### src/rtl/ps2_host_tx.sv
// ps2_host_tx: PS/2 host-to-device byte transmitter (inhibit, request, shift with odd parity, ACK check) driving open-drain oe pins
module ps2_host_tx #(
  parameter int INHIBIT_CYCLES = 5000,
  parameter int FILTER_LEN     = 8,
  parameter int TIMEOUT_CYCLES = 1000000
) (
  input  logic       clk,
  input  logic       rst,
  input  logic       ps2_clk_in,
  input  logic       ps2_data_in,
  output logic       ps2_clk_oe,
  output logic       ps2_data_oe,
  input  logic [7:0] tx_data,
  input  logic       tx_start,
  output logic       busy,
  output logic       done,
  output logic       ack_ok,
  output logic       error
);
  localparam int IW = $clog2(INHIBIT_CYCLES + 1);
  localparam int FW = $clog2(FILTER_LEN + 1);
  localparam int TW = $clog2(TIMEOUT_CYCLES + 1);
  localparam logic [IW-1:0] I_LAST = IW'(INHIBIT_CYCLES - 1);
  localparam logic [FW-1:0] F_LAST = FW'(FILTER_LEN - 1);
  localparam logic [TW-1:0] T_LAST = TW'(TIMEOUT_CYCLES - 1);
  typedef enum logic [2:0] {IDLE, INHIBIT, REQ, SEND, ACK, WAITIDLE, DONE} state_t;
  state_t state, state_nx;
  logic [1:0] clk_sync, data_sync;
  logic clk_f, clk_f_d, fall, data_s, timeout, data_bit, nack;
  logic [FW-1:0] fcnt;
  logic [IW-1:0] icnt;
  logic [TW-1:0] tcnt;
  logic [3:0] n;
  logic [9:0] drv;
  always_comb begin
    data_s = data_sync[1];
    fall = clk_f_d & ~clk_f;
    timeout = (state == SEND || state == ACK) && tcnt == T_LAST;
    busy = state != IDLE;
    done = state == DONE;
    ps2_clk_oe = state == INHIBIT || state == REQ;
    ps2_data_oe = state == REQ || (state == SEND && data_bit);
    state_nx = state;
    case (state)
      IDLE:     state_nx = tx_start ? INHIBIT : IDLE;
      INHIBIT:  state_nx = icnt == I_LAST ? REQ : INHIBIT;
      REQ:      state_nx = SEND;
      SEND:     state_nx = timeout ? DONE : (fall && n == 4'd9) ? ACK : SEND;
      ACK:      state_nx = timeout ? DONE : fall ? WAITIDLE : ACK;
      WAITIDLE: state_nx = (clk_f && data_s) ? DONE : WAITIDLE;
      DONE:     state_nx = IDLE;
      default:  state_nx = IDLE;
    endcase
  end
  always_ff @(posedge clk or posedge rst)
    if (rst) state <= IDLE;
    else state <= state_nx;
  always_ff @(posedge clk or posedge rst)
    if (rst) begin
      clk_sync <= 2'b11;
      data_sync <= 2'b11;
      clk_f <= 1'b1;
      clk_f_d <= 1'b1;
      fcnt <= '0;
    end else begin
      clk_sync <= {clk_sync[0], ps2_clk_in};
      data_sync <= {data_sync[0], ps2_data_in};
      clk_f_d <= clk_f;
      if (clk_sync[1] == clk_f) fcnt <= '0;
      else if (fcnt == F_LAST) begin
        clk_f <= clk_sync[1];
        fcnt <= '0;
      end else fcnt <= fcnt + 1'b1;
    end
  // drv holds the pin-drive values for edges 1..10: inverted data, inverted odd parity, released stop
  always_ff @(posedge clk or posedge rst)
    if (rst) begin
      icnt <= '0;
      tcnt <= '0;
      n <= '0;
      drv <= '0;
      data_bit <= 1'b0;
      nack <= 1'b0;
      ack_ok <= 1'b0;
      error <= 1'b0;
    end else begin
      icnt <= state == INHIBIT ? icnt + 1'b1 : '0;
      tcnt <= (state == SEND || state == ACK) ? tcnt + 1'b1 : '0;
      if (state == IDLE && tx_start) begin
        drv <= {1'b0, ^tx_data, ~tx_data};
        n <= '0;
        nack <= 1'b0;
        ack_ok <= 1'b0;
        error <= 1'b0;
      end
      if (state == REQ) data_bit <= 1'b1;
      if (state == SEND && fall) begin
        data_bit <= drv[0];
        drv <= {1'b0, drv[9:1]};
        n <= n + 1'b1;
      end
      if (state == ACK && fall) nack <= data_s;
      if (state != DONE && state_nx == DONE) begin
        ack_ok <= ~(timeout | nack);
        error <= timeout | nack;
      end
    end
endmodule

### config.mk
export PLATFORM = ihp-sg13g2
export DESIGN_NAME = ps2_host_tx
export DESIGN_NICKNAME = d
export VERILOG_FILES = /design/src/rtl/ps2_host_tx.sv
export SDC_FILE = /design/constraint.sdc
export NUM_CORES = 1
export LEC_CHECK = 0
export BUFFER_PORTS_ARGS = -buffer_cell sg13g2_buf_1
export CAP_MARGIN = 20
export CELL_PAD_IN_SITES_DETAIL_PLACEMENT = 0
export CELL_PAD_IN_SITES_GLOBAL_PLACEMENT = 1
export CORE_UTILIZATION = 45
export DETAILED_ROUTE_END_ITERATION = 10
export GPL_TIMING_DRIVEN = 0
export HOLD_SLACK_MARGIN = 0.06
export PLACE_DENSITY_LB_ADDON = 0.1
export SLEW_MARGIN = 30
export SYNTH_ARGS = -nofsm -noshare
export SYNTH_HDL_FRONTEND = slang
export SYNTH_SLANG_ARGS = --single-unit
### constraint.sdc
create_clock -name clk -period 1.65 [get_ports clk]
set_clock_uncertainty 0.05 [all_clocks]
set_input_delay 0.165 -clock clk [delete_from_list [all_inputs] [get_ports clk]]
set_output_delay 0.165 -clock clk [all_outputs]
set_load 0.05 [all_outputs]
==> results of run 1 <==
-- what timing repair did --
item	in CTS	in global routing
hold endpoints to repair	10	0
endpoints found under the setup margin	0	13
setup buffers	0	3
hold buffers	10	0
resized for setup	0	2
-- worst max-delay path, delay by kind of cell (launching register included) --
family	cells	cell delay [ps]
flip-flops	1	230
XOR/XNOR	1	130
buffers and inverters	3	410
AND/OR/NAND/NOR	4	550
-- path summary, 6_finish.rpt --
| check | start | endpoint | slack [ps] | depth (start not counted) |
|---|---|---|---|---|
| max | tcnt[0] | tcnt[17] | 160 | 8 |
| min | tx_start | state[0] | 120 | 5 |
| max reg2reg | tcnt[0] | tcnt[17] | 160 | 8 |
| min reg2reg | clk_sync[0] | clk_sync[1] | 140 | 0 |
| max in group asynchronous | rst | clk_f_d | 940 | 5 |
| min in group asynchronous | rst | tcnt[19] | 320 | 4 |
-- sequential cells by signal (all words and copies together) (netlist names), 2 cells and up --
register	cells
fcnt	4
data_sync	2
clk_sync	2
drv	9
icnt	13
state	3
tcnt	20
n	4
-- power by group through the flow --
stage,registers (mW),logic [mW],clock network [mW]
6_report,2.11,0.121,1.15
5_1_grt,2.11,0.136,1.25
4_1_cts,2.11,0.122,1.18
3_5_place_dp,2.13,0.104,0
3_3_place_gp,2.13,0.0982,0
2_1_floorplan,2.12,0.0758,0
-- metal layers --
metal,up-vias,GRT usage,wire [um]
Metal1,1233,-,-
Metal2,1043,0.1439,4353
Metal3,29,0.1028,3966
Metal4,0,0.001948,173
Metal5,-,0,0
-- kinds of logic after synthesis --
group,share of synthesized area
buffers and inverters,0.03249
and+or+nand+nor,0.2353
DFF,0.5583
xor gates and xnor gates,0.1103
muxes,0.006564
AOI/OAI and AO/OA,0.05709
-- cell usage after synthesis (all sizes together) --
| cell | number |
|---|---|
| and2 | 6 |
| nand2 | 33 |
| buf | 11 |
| nand2b | 8 |
| a221oi | 1 |
| nor2b | 9 |
| nor4 | 3 |
| a21oi | 12 |
| a21o | 2 |
| inv | 12 |
| nand3b | 2 |
| or2 | 1 |
| nor2 | 55 |
| nor3 | 6 |
| nand3 | 15 |
| nand4 | 10 |
| o21ai | 16 |
| dfrbpq | 63 |
| xor2 | 20 |
| a22oi | 2 |
| mux2 | 2 |
| xnor2 | 22 |
| and4 | 1 |
| and3 | 4 |
-- final cells by class --
type | count | area share
flip-flops and latches | 63 | 0.4816
inverters | 12 | 0.01019
clock buffers | 17 | 0.06116
plain buffers | 11 | 0.01784
repair buffers | 53 | 0.07475
clock inverters | 1 | 0.0008494
multi-input cells | 230 | 0.3536
-- layout by cell type, fill, tap and decap left out --
| cell | netlist | final |
|---|---|---|
| a21oi_1 | 12 | 12 |
| nand3_1 | 15 | 15 |
| a221oi_1 | 1 | 1 |
| nor4_2 | 1 | 1 |
| and3_1 | 4 | 4 |
| dlygate4sd3_1 | 0 | 10 |
| and4_1 | 1 | 1 |
| buf_1 | 6 | 47 |
| nor2_1 | 52 | 51 |
| nor2_2 | 3 | 4 |
| buf_4 | 2 | 3 |
| a22oi_1 | 2 | 2 |
| xnor2_1 | 22 | 22 |
| or2_1 | 1 | 1 |
| buf_2 | 2 | 4 |
| nor3_1 | 6 | 6 |
| inv_1 | 12 | 13 |
| and2_1 | 6 | 6 |
| a21o_1 | 2 | 2 |
| buf_8 | 1 | 17 |
| dfrbpq_1 | 63 | 63 |
| nand2_1 | 33 | 33 |
| nand3b_1 | 2 | 2 |
| nand4_1 | 10 | 10 |
| mux2_1 | 2 | 2 |
| o21ai_1 | 16 | 16 |
| nand2b_1 | 8 | 8 |
| xor2_1 | 20 | 20 |
| nor4_1 | 2 | 2 |
| nor2b_1 | 9 | 9 |
==> reports/qor.yml, run 1 <==
status: "complete, but fails checks"
violations: "fanout limit"
tns_ps: 0
cp_common_cell: "nand4_1"
area_delta_synth_final_pct: 15.92
peakVddDrop_v: 0.006055
p_clk_frac: 0.341
cpPeakStageDelay_ps: 230
gp_congestion: 0.4553
dp_slack_ps: 98.37
maxCapViolations: 0
first_global_vias: 2564
yosys.area.top_type: "dfrbpq_1"
yosysTopAreaCellShare: 0.5583
swShare: 0.1499
cp-end-kind: "flop"
startpoint_type: "flop"
finalWorstSetupSlack_ps: 156.0
antenna_cells: 0
yosys_warnings: 1
design_area_sq_um: 6408
dp_hpwl_mm: 6.045
antenna_found_initial: 0
grt-ovfl-total: 0
layout.nets: 401
htreeDepth: 4
required_ps: 1810
critPathMaxFanout: 8
cts_sinks: 63
drive_above_1_share: 0.07494
powerDensity_nw_per_um2: 527.3
syn_area_per_cell_sq_um: 17.50
ys_seq_elements: 63
grt_first_pass_wirelength_mm: 14.75
power.switching_uw: 506.6
cp.arrival_ps: 1650
slew_headroom: 0.8472
regArea_sq_um: 3086
dp_cells: 356
synth_area_leaders: "dfrbpq_1, nor2_1, xnor2_1"
tap_cells: 0
worstMarginPinSlew_ps: 383.1
fin_crit_ps: 1494
cts.clk_slew.worst_paths_ps: 30
synth_cell_types: 29
finalHoldViolCount: 0
die_x_um: 145.8
p_leak_nw: 361.7
holdCritPathClass: "in2reg"
hold_ws_ps: 116.3
drv_fanout: 1
die-area_sq_um: 21270
setup_viol: 0
report.power.total_mw: 3.379
rows: 28
fin_util: 0.5484
vias: 2305
fmax_ghz: 0.6694
postRouteAntennaNets: 0
placed_area_sq_um: 5819
fin_crit_sh: 0.9054
p_comb_frac: 0.036
core-area_sq_um: 11680
insertion_delay_ps: 330
root_buffer: "buf_4"
drtPass1Iterations: 4
rsz0062_at_grt: "no"
critPathSlowestCell: "dfrbpq_1"
grt_max_degree: 17
drc: 0
crit_chain: "nand4_1, buf_2, nor4_2, buf_8, buf_1, nand4_1, xor2_1, nor2_2"
finalNonFillerCells: 387
p_seq_frac: 0.623
track_usage: 0.06096
path_class: "reg2reg"
numCtsBuffers: 17
p_int_mw: 2.872
clock_path_buffers: 2
tritoncts: "built"
fillerInstances: 644
wire_per_inst_um: 21.95
syn-cell-area_sq_um: 5528
synth.net_count: 329
drt-vias-per-instance: 5.956
port_buffers: 18
syn_inst: 316
wl_mm: 8.494
die_y_um: 145.8
floorplan.initialDensity: 0.4731
slew_viol_final: 0
ys_seq_area_frac: 0.5583
drt_iter0_drc: 115
multi_input_area_sq_um: 2266
io_pins: 19
Note: power is estimated with default switching activity, not from simulation.
==> inputs of run 2 (changes only) <==
==> constraint.sdc (replaced) <==
create_clock -name clk -period 1.4 [get_ports clk]
set_clock_uncertainty 0.05 [all_clocks]
set_input_delay 0.14 -clock clk [delete_from_list [all_inputs] [get_ports clk]]
set_output_delay 0.14 -clock clk [all_outputs]
set_load 0.05 [all_outputs]
==> reports/qor.yml, run 2 (synthesis results as in run 1) <==
insertion_delay_ps: 330  # about the same
htreeDepth: 4  # unchanged
startpoint_type: "flop"
fin_crit_sh: 0.9359  # +0.03043
area_delta_synth_final_pct: 18.74
grt-ovfl-total: 0  # unchanged
crit_path_start: "state[2]"
slew_viol_final: 0  # unchanged
dp_cells: 356  # unchanged
rsz0062_at_grt: "no"
gp_congestion: 0.4552  # about the same
cts.clk_slew.worst_paths_ps: 30  # about the same
regArea_sq_um: 3092  # +0.18%
cpPeakStageDelay_ps: 170  # -60 ps
layout_commonest_cell: "dfrbpq_1"
setup_viol: 0  # unchanged
fin_util: 0.5618  # +0.01335
cp.arrival_ps: 1480  # -170 ps
ff2ff_path_depth: 9  # +1
drc: 0  # unchanged
largest_reg_flops: 20  # unchanged
root_buffer: "buf_4"
critPathSlowestCell: "dfrbpq_1"
drt-vias-per-instance: 5.739  # -3.6%
maxCapViolations: 0  # unchanged
finalNonFillerCells: 399  # +3.1%
drt_iter0_drc: 118  # +2.6%
r2r_end: "ack_ok"
dp_hpwl_mm: 5.998  # -0.78%
fin_crit_ps: 1310  # -183.7 ps
numCtsBuffers: 17  # unchanged
worstMarginPinSlew_ps: 404.5  # +21.46 ps
grt_first_pass_wirelength_mm: 14.16  # -4.0%
die_y_um: 145.8  # unchanged
violations: "fanout limit"
tritoncts: "built"
layout_common_cells: "dfrbpq_1, nor2_1, buf_1"
tns_ps: 0  # unchanged
required_ps: 1570  # -240 ps
antenna_found_initial: 0  # unchanged
layout.nets: 413  # +3.0%
reg_top3: "tcnt (20), icnt (13), drv (9)"
floorplan.initialDensity: 0.4731  # unchanged
first_global_vias: 2495  # -2.7%
rows: 28  # unchanged
crit_buf_inv: 4  # +1
critPathTopFamily: "buffers and inverters"
die_x_um: 145.8  # unchanged
drtPass1Iterations: 5  # +1
core-area_sq_um: 11680  # unchanged
p_leak_nw: 357.6  # -1.1%
powerDensity_nw_per_um2: 605.8  # +15%
drv_fanout: 1  # unchanged
r2r-start: "state[2]"
die-area_sq_um: 21270  # unchanged
slew_headroom: 0.8387  # -0.008560
fillerInstances: 634  # -1.6%
largest_register: "tcnt"
clock_path_buffers: 2  # unchanged
io_pins: 19  # unchanged
holdCritPathClass: "in2reg"
cp_common_cell: "buf_2"
report.power.total_mw: 3.977  # +18%
vias: 2290  # -0.65%
cp-endpoint: "ack_ok"
tap_cells: 0  # unchanged
path_class: "reg2reg"
grt_max_degree: 17  # unchanged
status: "complete, but fails checks"
finalHoldViolCount: 0  # unchanged
drive_above_1_share: 0.1203  # +0.04537
antenna_cells: 0  # unchanged
wire_per_inst_um: 21.11  # -3.8%
cp-end-kind: "flop"
wl_mm: 8.424  # -0.82%
crit_chain: "buf_2, buf_2, nand3b_1, buf_1, o21ai_1, nand4_1, buf_2, nor2b_1, a21o_1"
multi_input_area_sq_um: 2273  # +0.32%
worst-r2r-setup-slack_ps: 90  # -70 ps
postRouteAntennaNets: 0  # unchanged
fmax_ghz: 0.7632  # +14%
peakVddDrop_v: 0.004385  # -28%
port_buffers: 18  # unchanged
hold_ws_ps: 87.55  # -28.71 ps
critPathMaxFanout: 8  # unchanged
track_usage: 0.05871  # -0.002247
path_depth: 9  # +1
cts_sinks: 63  # unchanged
==> run 2: changes by cell type in the layout (fill, tap and decap cells not counted), moves of 3 or more <==
cell,before,now
buf_2,4,12
buf_4,3,6
dfrbpq_1,63,60
dfrbpq_2,0,3
==> run 2: repair_timing <==
item / in CTS / in global routing
pin swaps: 3 / 6
setup buffers: 5 / 10
resized for setup: 7 / 17
setup endpoints to repair: 23 / 23
hold buffers: 10 / 0
endpoints found under the hold margin: 10 / 0
==> run 2: worst min-delay path, cell delays in order <==
cell and delay, ps:
buf_1 80, o21ai_1 70, o21ai_1 50, a221oi_1 40
nand2_1 30
==> run 2: stage by stage <==
stage / worst slack [ps] / instance area [sq um]
after detailed placement: -150.8 / 5821
final: 89.79 / 6565
after global routing: 4.436 / 6565
after floorplan: 186.5 / 5530
after CTS: 15.29 / 6434
after global placement: 8.955 / 5661
==> run 2: metal layers <==
| layer | routed length [um] | GRT usage |
|---|---|---|
| Metal5 | 0 | 0 |
| Metal4 | 16 | 0 |
| Metal3 | 3877 | 0.09777 |
| Metal2 | 4531 | 0.1422 |
==> run 2: report_power, final <==
part | internal [mW] | switching, mW
logic | 0.0718 | 0.0686
clock network | 0.861 | 0.490
registers | 2.45 | 0.0318
total | 3.39 | 0.591
==> run 2: final cells by class <==
class / count / area share
Clock buffer: 17 / 0.05970
Clock inverter: 1 / 0.0008292
Sequential cell: 63 / 0.4710
Multi-Input combinational cell: 230 / 0.3463
Timing Repair Buffer: 65 / 0.09425
Buffer: 11 / 0.01741
Inverter: 12 / 0.01050
==> run 2: worst min path at each step <==
stage | end | depth (start not counted) | slack (ps) | from
6_report | state[0] | 5 | 90 | tx_start
5_1_grt | state[0] | 5 | 90 | tx_start
4_1_cts | state[0] | 5 | 90 | tx_start
3_5_place_dp | clk_sync[1] | 0 | 140 | clk_sync[0]
3_3_place_gp | clk_sync[1] | 0 | 130 | clk_sync[0]
2_1_floorplan | clk_sync[1] | 0 | 130 | clk_sync[0]
==> inputs of run 3 (changes only) <==
--- a/config.mk
+++ b/config.mk
@@ -9,6 +9,7 @@
 export CAP_MARGIN = 20
 export CELL_PAD_IN_SITES_DETAIL_PLACEMENT = 0
 export CELL_PAD_IN_SITES_GLOBAL_PLACEMENT = 1
+export CORE_MARGIN = 20
 export CORE_UTILIZATION = 45
 export DETAILED_ROUTE_END_ITERATION = 10
 export GPL_TIMING_DRIVEN = 0
==> reports/qor.yml, run 3 (synthesis results as in run 1) <==
status: "complete, but fails checks"
violations: "fanout limit"
finalHoldViolCount: 0  # unchanged
dp_hpwl_mm: 6.094  # +1.6%
holdCritPathClass: "in2reg"
path_depth: 7  # -2
drt_iter0_drc: 108  # -8.5%
cp.arrival_ps: 1470  # about the same
floorplan.initialDensity: 0.4731  # unchanged
report.power.total_mw: 3.983  # +0.17%
worstHoldStart: "tx_start"
critPathSlowestCell: "nor4_2"
p_leak_nw: 361.5  # +1.1%
reg_top3: "tcnt (20), icnt (13), drv (9)"
grt-ovfl-total: 0  # unchanged
io_pins: 19  # unchanged
r2r-start: "tcnt[2]"
layout_common_cells: "dfrbpq_1, nor2_1, buf_1"
core-area_sq_um: 11680  # unchanged
fmax_ghz: 0.7673  # +0.53%
powerDensity_nw_per_um2: 611.9  # +1.0%
ff2ff_path_depth: 7  # -2
crit_path_start: "tcnt[2]"
fin_util: 0.5571  # -0.004658
layout.nets: 408  # -1.2%
vias: 2313  # +1.0%
rsz0062_at_grt: "yes"
drv_fanout: 1  # unchanged
fillerInstances: 623  # -1.7%
slew_viol_final: 0  # unchanged
path_class: "reg2reg"
largest_register: "tcnt"
rows: 28  # unchanged
fin_crit_ps: 1303  # -6.918 ps
startpoint_type: "flop"
grtUsagemetal2: 0.1435  # +0.001266
port_buffers: 18  # unchanged
cp_common_cell: "nand4_1"
cp-end-kind: "flop"
insertion_delay_ps: 330  # about the same
antenna_found_initial: 0  # unchanged
crit_chain: "nand4_1, nor4_2, buf_8, buf_4, nand4_1, xor2_1, nor2_2"
critPathMaxFanout: 8  # unchanged
design_area_sq_um: 6510  # -0.83%
cts_sinks: 63  # unchanged
die_x_um: 150.8  # +3.4%
worst-r2r-setup-slack_ps: 100  # about the same
grt.busiest_layer: "Metal2"
drt-vias-per-instance: 5.871  # +2.3%
globalRoutemetal3Util: 0.09232  # -0.005453
cts.clk_slew.worst_paths_ps: 30  # about the same
wire_per_inst_um: 22.04  # +4.4%
grtUsagemetal4: 0  # unchanged
cp-endpoint: "tcnt[18]"
cpPeakStageDelay_ps: 220  # +50 ps
slew_headroom: 0.8505  # +0.01183
wl_mm: 8.683  # +3.1%
grt_first_pass_wirelength_mm: 14.41  # +1.8%
r2r_end: "tcnt[18]"
area_delta_synth_final_pct: 17.76
grt_max_degree: 17  # unchanged
peakVddDrop_v: 0.009861  # +120%
first_global_vias: 2456  # -1.6%
tritoncts: "built"
maxCapViolations: 0  # unchanged
postRouteAntennaNets: 0  # unchanged
drc: 0  # unchanged
numCtsBuffers: 17  # unchanged
antenna_cells: 0  # unchanged
clock_path_buffers: 2  # unchanged
drive_above_1_share: 0.1168  # -0.003549
largest_reg_flops: 20  # unchanged
critPathTopFamily: "simple AND/OR/NAND/NOR gates"
die-area_sq_um: 22750  # +7.0%
tns_ps: 0  # unchanged
die_y_um: 150.8  # +3.4%
fin_crit_sh: 0.9309  # -0.004941
layout_commonest_cell: "dfrbpq_1"
required_ps: 1560  # about the same
root_buffer: "buf_4"
tap_cells: 0  # unchanged
htreeDepth: 4  # unchanged
placed_area_sq_um: 5821  # unchanged
crit_buf_inv: 2  # -2
gp_congestion: 0.4705  # +3.4%
setup_viol: 0  # unchanged
track_usage: 0.05752  # -0.001187
worstMarginPinSlew_ps: 374.9  # -29.67 ps
drtPass1Iterations: 4  # -1
==> run 3: worst min-delay path by stage <==
stage / slack (ps) / depth (start not counted) / end
6_report: 100 / 5 / state[0]
5_1_grt: 100 / 5 / state[0]
4_1_cts: 90 / 5 / state[0]
3_5_place_dp: 130 / 0 / data_sync[1]
3_3_place_gp: 130 / 0 / clk_sync[1]
2_1_floorplan: 130 / 0 / clk_sync[1]
==> run 3: report_power, final <==
| group | switching [mW] | internal [mW] |
|---|---|---|
| logic | 0.0688 | 0.0719 |
| clock network | 0.498 | 0.862 |
| registers | 0.0302 | 2.45 |
==> run 3: per-layer routing <==
layer	share of wire	routed length, um
Metal3	0.46	3966
Metal4	0.025	215
Metal2	0.52	4500
Metal5	0	0
==> run 3: per-stage QoR <==
step	setup slack, ps	cells	hold WS [ps]
4_1_cts	5.924	388	87.11
3_3_place_gp	12.82	334	133.8
2_1_floorplan	186.5	316	133.6
6_report	96.71	394	95.81
5_1_grt	-23.24	394	95.24
3_5_place_dp	-148.8	356	134.2
==> run 3: worst reg2reg max path, stage by stage, from the launching register on <==
cell,delay [ps]
dfrbpq_1,200
nand4_1,180
nor4_2,220
buf_8,120
buf_4,110
nand4_1,120
xor2_1,130
nor2_2,50
==> run 3: final cells by class <==
| cell class | count | area [sq um] | area share |
|---|---|---|---|
| sequential | 63 | 3090 | 0.4746 |
| timing repair buffer | 60 | 566.1 | 0.08696 |
| buffer | 11 | 114.3 | 0.01756 |
| inverter | 12 | 68.95 | 0.01059 |
| clock inverter | 1 | 5.443 | 0.0008361 |
| clock buffer | 17 | 391.9 | 0.06020 |
| multi-input combinational | 230 | 2273 | 0.3492 |
==> run 3: timing repair <==
item / in CTS / in global routing
pin swaps: 2 / 7
endpoints found under the setup margin: 23 / 26
setup buffers: 4 / 6
resized for setup: 6 / 15
hold buffers: 10 / 0
endpoints found under the hold margin: 10 / 0
